`config.mk`:
```
export PLATFORM = asap7
export DESIGN_NAME = if_network_controller
export DESIGN_NICKNAME = d
export VERILOG_FILES = /design/src/rtl/snn_ctrl_pkg.sv /design/src/rtl/spike_counter_bank.sv /design/src/rtl/if_network_controller.sv
export SDC_FILE = /design/constraint.sdc
export NUM_CORES = 1
export LEC_CHECK = 0
export BUFFER_PORTS_ARGS = -buffer_cell BUFx2_ASAP7_75t_R
export CORE_MARGIN = 1
export CORE_UTILIZATION = 50
export CORNER = WC
export DETAILED_ROUTE_END_ITERATION = 10
export PLACE_DENSITY = 0.74
export SETUP_SLACK_MARGIN = 2.0
export SYNTH_ARGS = -nofsm -noshare
export SYNTH_HDL_FRONTEND = slang
export SYNTH_SLANG_ARGS = --single-unit
```
`constraint.sdc`:
```
# times in ps, capacitances in fF
create_clock -name clk -period 420 [get_ports clk]
set_input_delay 84 -clock clk [delete_from_list [all_inputs] [get_ports clk]]
set_output_delay 84 -clock clk [all_outputs]
set_load 2 [all_outputs]
```
`src/rtl/snn_ctrl_pkg.sv`:
```
// Shared definitions for the integrate-and-fire network sample scheduler.
//   ctrl_state_t : controller FSM states
//   clog2_min1   : ceil(log2(x)) clamped to at least 1 bit, used for
//                  counter and index widths so degenerate sizes stay legal.
package snn_ctrl_pkg;

    typedef enum logic [2:0] {
        ST_IDLE,
        ST_CLEAR,
        ST_RUN,
        ST_DRAIN,
        ST_SCAN,
        ST_RESULT
    } ctrl_state_t;

    function automatic int clog2_min1(input int value);
        return (value > 1) ? $clog2(value) : 1;
    endfunction

endpackage

```
`src/rtl/spike_counter_bank.sv`:
```
// Bank of saturating per-neuron spike counters with an indexed read port.
//   clk, rst   : clock, synchronous active-high reset
//   i_clr      : zero all counters (start of a sample)
//   i_en       : counting window enable
//   i_spike    : one spike bit per output neuron
//   i_rd_idx   : neuron selected for the scan read
//   o_rd_data  : count of the selected neuron (0 if index out of range)
module spike_counter_bank #(
    parameter int NUM_OUTPUTS = 4,
    parameter int CNT_W       = 5,
    parameter int IDX_W       = 2
) (
    input  logic                   clk,
    input  logic                   rst,
    input  logic                   i_clr,
    input  logic                   i_en,
    input  logic [NUM_OUTPUTS-1:0] i_spike,
    input  logic [IDX_W-1:0]       i_rd_idx,
    output logic [CNT_W-1:0]       o_rd_data
);

    localparam logic [CNT_W-1:0] CNT_MAX = '1;

    logic [NUM_OUTPUTS-1:0][CNT_W-1:0] w_cnt;

    generate
        for (genvar gi = 0; gi < NUM_OUTPUTS; gi++) begin : g_cnt
            logic [CNT_W-1:0] r_cnt;

            // Saturate instead of wrapping so a busy neuron can never
            // appear to have fewer spikes than a quieter one.
            always_ff @(posedge clk) begin
                if (rst || i_clr) begin
                    r_cnt <= '0;
                end else if (i_en && i_spike[gi] && (r_cnt != CNT_MAX)) begin
                    r_cnt <= r_cnt + 1'b1;
                end
            end

            assign w_cnt[gi] = r_cnt;
        end
    endgenerate

    always_comb begin
        o_rd_data = '0;
        for (int k = 0; k < NUM_OUTPUTS; k++) begin
            if (i_rd_idx == IDX_W'(k)) begin
                o_rd_data = w_cnt[k];
            end
        end
    end

endmodule

```
`src/rtl/if_network_controller.sv`:
```
// Sample-level scheduler for the integrate-and-fire network: clears the
// network, streams NUM_TIMESTEPS spike vectors into it, drains in-flight
// spikes, counts output spikes per neuron and reports the argmax.
//   clk, rst                      : clock, synchronous active-high reset
//   in_valid/in_ready/in_spikes   : upstream timestep stream
//   net_spike_in, net_rst         : drive the network
//   net_spike_out                 : network output-layer spikes
//   out_valid/out_ready           : result handshake
//   out_winner/out_count/out_silent : winning neuron, its count, all-zero flag
//   busy                          : controller not idle
module if_network_controller
    import snn_ctrl_pkg::*;
#(
    parameter int NUM_INPUTS    = 4,
    parameter int NUM_OUTPUTS   = 4,
    parameter int NUM_TIMESTEPS = 16,
    parameter int CLEAR_CYCLES  = 2,
    parameter int DRAIN_CYCLES  = 2,
    parameter int CNT_W         = clog2_min1(NUM_TIMESTEPS + DRAIN_CYCLES + 1),
    parameter int IDX_W         = clog2_min1(NUM_OUTPUTS)
) (
    input  logic                   clk,
    input  logic                   rst,
    input  logic                   in_valid,
    output logic                   in_ready,
    input  logic [NUM_INPUTS-1:0]  in_spikes,
    output logic [NUM_INPUTS-1:0]  net_spike_in,
    output logic                   net_rst,
    input  logic [NUM_OUTPUTS-1:0] net_spike_out,
    output logic                   out_valid,
    input  logic                   out_ready,
    output logic [IDX_W-1:0]       out_winner,
    output logic [CNT_W-1:0]       out_count,
    output logic                   out_silent,
    output logic                   busy
);

    localparam int TS_W   = clog2_min1(NUM_TIMESTEPS + 1);
    localparam int PH_MAX = (CLEAR_CYCLES > DRAIN_CYCLES) ? CLEAR_CYCLES : DRAIN_CYCLES;
    localparam int PH_W   = clog2_min1(PH_MAX + 1);

    ctrl_state_t           r_state;
    ctrl_state_t           w_state_next;
    logic [PH_W-1:0]       r_phase;
    logic [TS_W-1:0]       r_ts_cnt;
    logic [IDX_W-1:0]      r_scan_idx;
    logic [IDX_W-1:0]      r_winner;
    logic [CNT_W-1:0]      r_best;
    logic [NUM_INPUTS-1:0] r_net_spike_in;
    logic                  w_in_ready;
    logic                  w_hs;
    logic                  w_cnt_clr;
    logic                  w_cnt_en;
    logic [CNT_W-1:0]      w_rd_count;

    always_ff @(posedge clk) begin
        if (rst) begin
            r_state <= ST_IDLE;
        end else begin
            r_state <= w_state_next;
        end
    end

    always_comb begin
        w_state_next = r_state;
        w_in_ready   = 1'b0;
        w_cnt_clr    = 1'b0;
        w_cnt_en     = 1'b0;
        case (r_state)
            ST_IDLE: begin
                // The triggering beat is left in place; it is taken in RUN.
                if (in_valid) begin
                    w_state_next = ST_CLEAR;
                    w_cnt_clr    = 1'b1;
                end
            end
            ST_CLEAR: begin
                if (r_phase == PH_W'(CLEAR_CYCLES - 1)) begin
                    w_state_next = ST_RUN;
                end
            end
            ST_RUN: begin
                w_in_ready = 1'b1;
                w_cnt_en   = 1'b1;
                if (in_valid && (r_ts_cnt == TS_W'(NUM_TIMESTEPS - 1))) begin
                    w_state_next = (DRAIN_CYCLES == 0) ? ST_SCAN : ST_DRAIN;
                end
            end
            ST_DRAIN: begin
                w_cnt_en = 1'b1;
                if (r_phase == PH_W'(DRAIN_CYCLES - 1)) begin
                    w_state_next = ST_SCAN;
                end
            end
            ST_SCAN: begin
                if (r_scan_idx == IDX_W'(NUM_OUTPUTS - 1)) begin
                    w_state_next = ST_RESULT;
                end
            end
            ST_RESULT: begin
                if (out_ready) begin
                    w_state_next = ST_IDLE;
                end
            end
            default: begin
                w_state_next = ST_IDLE;
            end
        endcase
    end

    assign w_hs = w_in_ready & in_valid;

    always_ff @(posedge clk) begin
        if (rst) begin
            r_phase        <= '0;
            r_ts_cnt       <= '0;
            r_scan_idx     <= '0;
            r_winner       <= '0;
            r_best         <= '0;
            r_net_spike_in <= '0;
        end else begin
            // Phase counter restarts on every state change and only
            // advances in the fixed-length states it times.
            if (w_state_next != r_state) begin
                r_phase <= '0;
            end else if ((r_state == ST_CLEAR) || (r_state == ST_DRAIN)) begin
                r_phase <= r_phase + 1'b1;
            end

            if (w_cnt_clr) begin
                r_ts_cnt <= '0;
            end else if (w_hs) begin
                r_ts_cnt <= r_ts_cnt + 1'b1;
            end

            // Each accepted vector is presented to the network for one cycle.
            r_net_spike_in <= w_hs ? in_spikes : '0;

            // Index 0 seeds the running max; later neurons replace it only
            // when strictly larger, so ties keep the lowest index.
            if (r_state == ST_SCAN) begin
                r_scan_idx <= r_scan_idx + 1'b1;
                if ((r_scan_idx == '0) || (w_rd_count > r_best)) begin
                    r_winner <= r_scan_idx;
                    r_best   <= w_rd_count;
                end
            end else begin
                r_scan_idx <= '0;
            end
        end
    end

    spike_counter_bank #(
        .NUM_OUTPUTS (NUM_OUTPUTS),
        .CNT_W       (CNT_W),
        .IDX_W       (IDX_W)
    ) u_counters (
        .clk       (clk),
        .rst       (rst),
        .i_clr     (w_cnt_clr),
        .i_en      (w_cnt_en),
        .i_spike   (net_spike_out),
        .i_rd_idx  (r_scan_idx),
        .o_rd_data (w_rd_count)
    );

    assign in_ready     = w_in_ready;
    assign net_spike_in = r_net_spike_in;
    assign net_rst      = rst | (r_state == ST_CLEAR);
    assign out_valid    = (r_state == ST_RESULT);
    assign out_winner   = r_winner;
    assign out_count    = r_best;
    assign out_silent   = (r_state == ST_RESULT) && (r_best == '0);
    assign busy         = (r_state != ST_IDLE);

endmodule

```
==> impl_metrics.csv <==
group,metric,value,unit
status,status,"finished, violations left",
status,violations,"negative setup slack",
sta,hold_violations,0,
grt,grt_max_degree,22,
power_and_ir_drop,internal_power,142.6,uW
floorplan,coreArea,67.36,sq um
logic_synthesis,yosys-top-cells-area,"DFFHQNx1 36%, AND2x2 6.8%, OA21x2 5.3%",
cts,clock_latency,83,ps
critical_path,criticalPathCategory,"register to register",
layout,area_delta_synth_final,21.64,%
power_and_ir_drop,combPwrFrac,9.5,%
sta,setup_viol,13,
layout,final_util,63.16,%
floorplan,core.rowCount,30,
logic_synthesis,syn_nets,282,
routing,vias,2519,
layout,nFillCells,337,
layout,regArea,12.55,sq um
placement,place_ws,-12.06,ps
sta,fmax,2297,MHz
power_and_ir_drop,clkPwrFrac,37.7,%
sta,worst_slew_pin_slew,101.3,ps
routing,drt_iter0_markers,66,
critical_path,cp-start-kind,"register",
logic_synthesis,yosys_most_used_dff,"DFFHQNx1",
logic_synthesis,synthArstFlopShare,0,%
flow_run,drv_cap,0,
placement,io_buffers,27,
grt,grt.overflow.total,0,
floorplan,start_util,51.93,%
layout,fin_area,42.54,sq um
grt,first_global_vias,2258,
logic_synthesis,synth_area,34.98,sq um
critical_path,cp.required,478,ps
sta,slew_viol_final,0,
sta,period_share,103.6,%
logic_synthesis,yosys-top-cells-count,"43 x DFFHQNx1, 36 x INVx1, 27 x AND2x2, 18 x OA21x2, 17 x NAND2x1",
critical_path,critical_path.endpoint_type,"register",
sta,fin_setup_tns,-144.7,ps
cts,cts-buffers-inserted,5,
placement,gp_congestion,0.5335,
layout,nets,349,
min_path,hp-start,"in_spikes[2]",
layout,multi_input_area,19.32,sq um
layout,final_cells,398,
power_and_ir_drop,switchingPower,39.17,uW
power_and_ir_drop,ir_drop,1.507,mV
cts,clk_pin_slew,64,ps
logic_synthesis,seq_area_frac_synth,35.85,%
routing,drtPass1Iterations,2,
min_path,hold_path_class,"input pin to register",
placement,dp_hpwl,461.4,um
sta,relSlewSlack,68.34,%
logic_synthesis,synth_area_per_cell,0.1295,sq um
logic_synthesis,yosys.cell_types.count,36,
floorplan,die_w,10.36,um
logic_synthesis,yosys_warnings,1,
cts,cts_tree,"built",
cts,cts_buffer_depth,2,
power_and_ir_drop,seqPwrFrac,52.8,%
critical_path,reg2reg_from,"r_scan_idx[0]$_SDFF_PP0_",
routing,wl_per_cell,1.518,um
grt,track_usage,6.997,%
logic_synthesis,yosys.area.top_type,"DFFHQNx1",
critical_path,cp_data_arrival_time,493,ps
routing,wl_m4,35,um
floorplan,dieArea,107.4,sq um
critical_path,path_max_fanout,21,
routing,drc,0,
cts,clkSinkCount,43,
sta,finalCriticalPeriod,435.3,ps
logic_synthesis,synth_top_area_share,35.85,%
logic_synthesis,syn_inst,270,
routing,wirelength_m2,254,um
routing,routed_wl,604,um
cts,cts_root_buf,"BUFx2",
floorplan,die_y,10.36,um
routing,route.m3.wl,297,um
critical_path,critPathLaunch,"r_scan_idx[0]$_SDFF_PP0_",
power_and_ir_drop,power.leakage,0.6374,uW
sta,rsz0062_at_grt,"yes",
grt,grt_first_pass_wirelength,997,um
routing,drtAntennaViolNets,0,
sta,skew,9.788,ps
sta,layout_setup_ws,-15.28,ps
logic_synthesis,ys_seq_elements,43,
placement,dp.cells,372,
layout,antenna_cells,0,
power_and_ir_drop,swShare,21.47,%
placement,postPlaceCellArea,39.37,sq um
layout,drive_gt1_share,49.41,%
floorplan,num_io_pins,28,
routing,vias_per_cell,6.329,
cts,ctsHtreeMaxLevel,2,
logic_synthesis,synthMostInstantiatedCell,"DFFHQNx1",
power_and_ir_drop,powerDensity,4288,mW/mm^2
==> per-layer routing <==
metal | track usage, % | part of all wire (%)
M7 | 0 | 0
M6 | 0 | 0
M5 | 2.012 | 2.6
M4 | 1.934 | 5.8
M3 | 14.22 | 49
M2 | 15.74 | 42
==> flip-flops by register name, summed over array words and instances (netlist names) <==
name	cells
r_scan_idx	2
out_winner	2
r_phase	2
net_spike_in	4
u_counters.g_cnt.r_cnt	20
out_count	5
r_state	3
r_ts_cnt	5
==> area by class of cell <==
class	instances	area share [%]
multi-input cells	175	45.41
well taps	60	4.112
inverters	37	3.941
clock buffers	8	2.536
flip-flops and latches	43	29.51
repair buffers	75	14.50
==> cell usage in the layout, fill, tap and decap left out, types with 10 or more instances in the layout <==
cell type  instances
AND2x2            26
BUFx2             65
OR3x1             12
INVx1             33
OA211x2           10
NOR2x1            13
OA21x2            18
AND3x1            14
DFFHQNx1          42
NAND2x1           17
==> metrics by stage <==
step / total power [uW] / hold WS, ps
after floorplan: 110.2 / 83.49
after global placement: 113.6 / 88.68
after detailed placement: 113.7 / 89.18
after CTS: 180.7 / 19.94
after global routing: 186.5 / 13.39
final: 182.4 / 19.77
==> timing repair <==
| action | CTS | global route |
|---|---|---|
| hold buffers | 0 | 0 |
| setup buffers | 9 | 9 |
| resized for setup | 14 | 14 |
| pin swaps | 3 | 10 |
| cloned | 0 | 0 |
| endpoints found under the setup margin | 12 | 19 |
==> power by group through the flow <==
stage,logic [uW],registers [uW],clock network [uW]
after CTS,15.1,96.4,69.2
final,17.3,96.4,68.7
after floorplan,9.85,100,0
after detailed placement,12.7,101,0
after global placement,12.6,101,0
after global routing,18.1,96.5,71.9
==> cell families (layout without fill, tap and decap cells) <==
group | Yosys count | count (layout) | synth area share (%)
buffers and inverters | 52 | 120 | 9.462
AO/OA/AOI/OAI | 62 | 62 | 22.97
flip-flops | 43 | 43 | 35.85
AND/OR/NAND/NOR | 100 | 100 | 25.76
XOR/XNOR | 13 | 13 | 5.961
==> worst paths after layout <==
check	to	slack [ps]	depth (start not counted)
min reg2reg	r_scan_idx[0]$_SDFF_PP0_	88	1
max	out_winner[1]$_SDFFE_PP0P_	-15	7
max reg2reg	out_winner[1]$_SDFFE_PP0P_	-15	7
min	net_spike_in[2]$_SDFF_PP0_	20	2
==> critical path, stage by stage, from the launching register on <==
cell and delay (ps):
DFFHQNx1 96, BUFx6f 46, NAND2x1 16, OA211x2 60, OR3x1 55, AND3x2 33
AO221x2 74, AOI221x1 29
(Power assumes the default switching activity.)
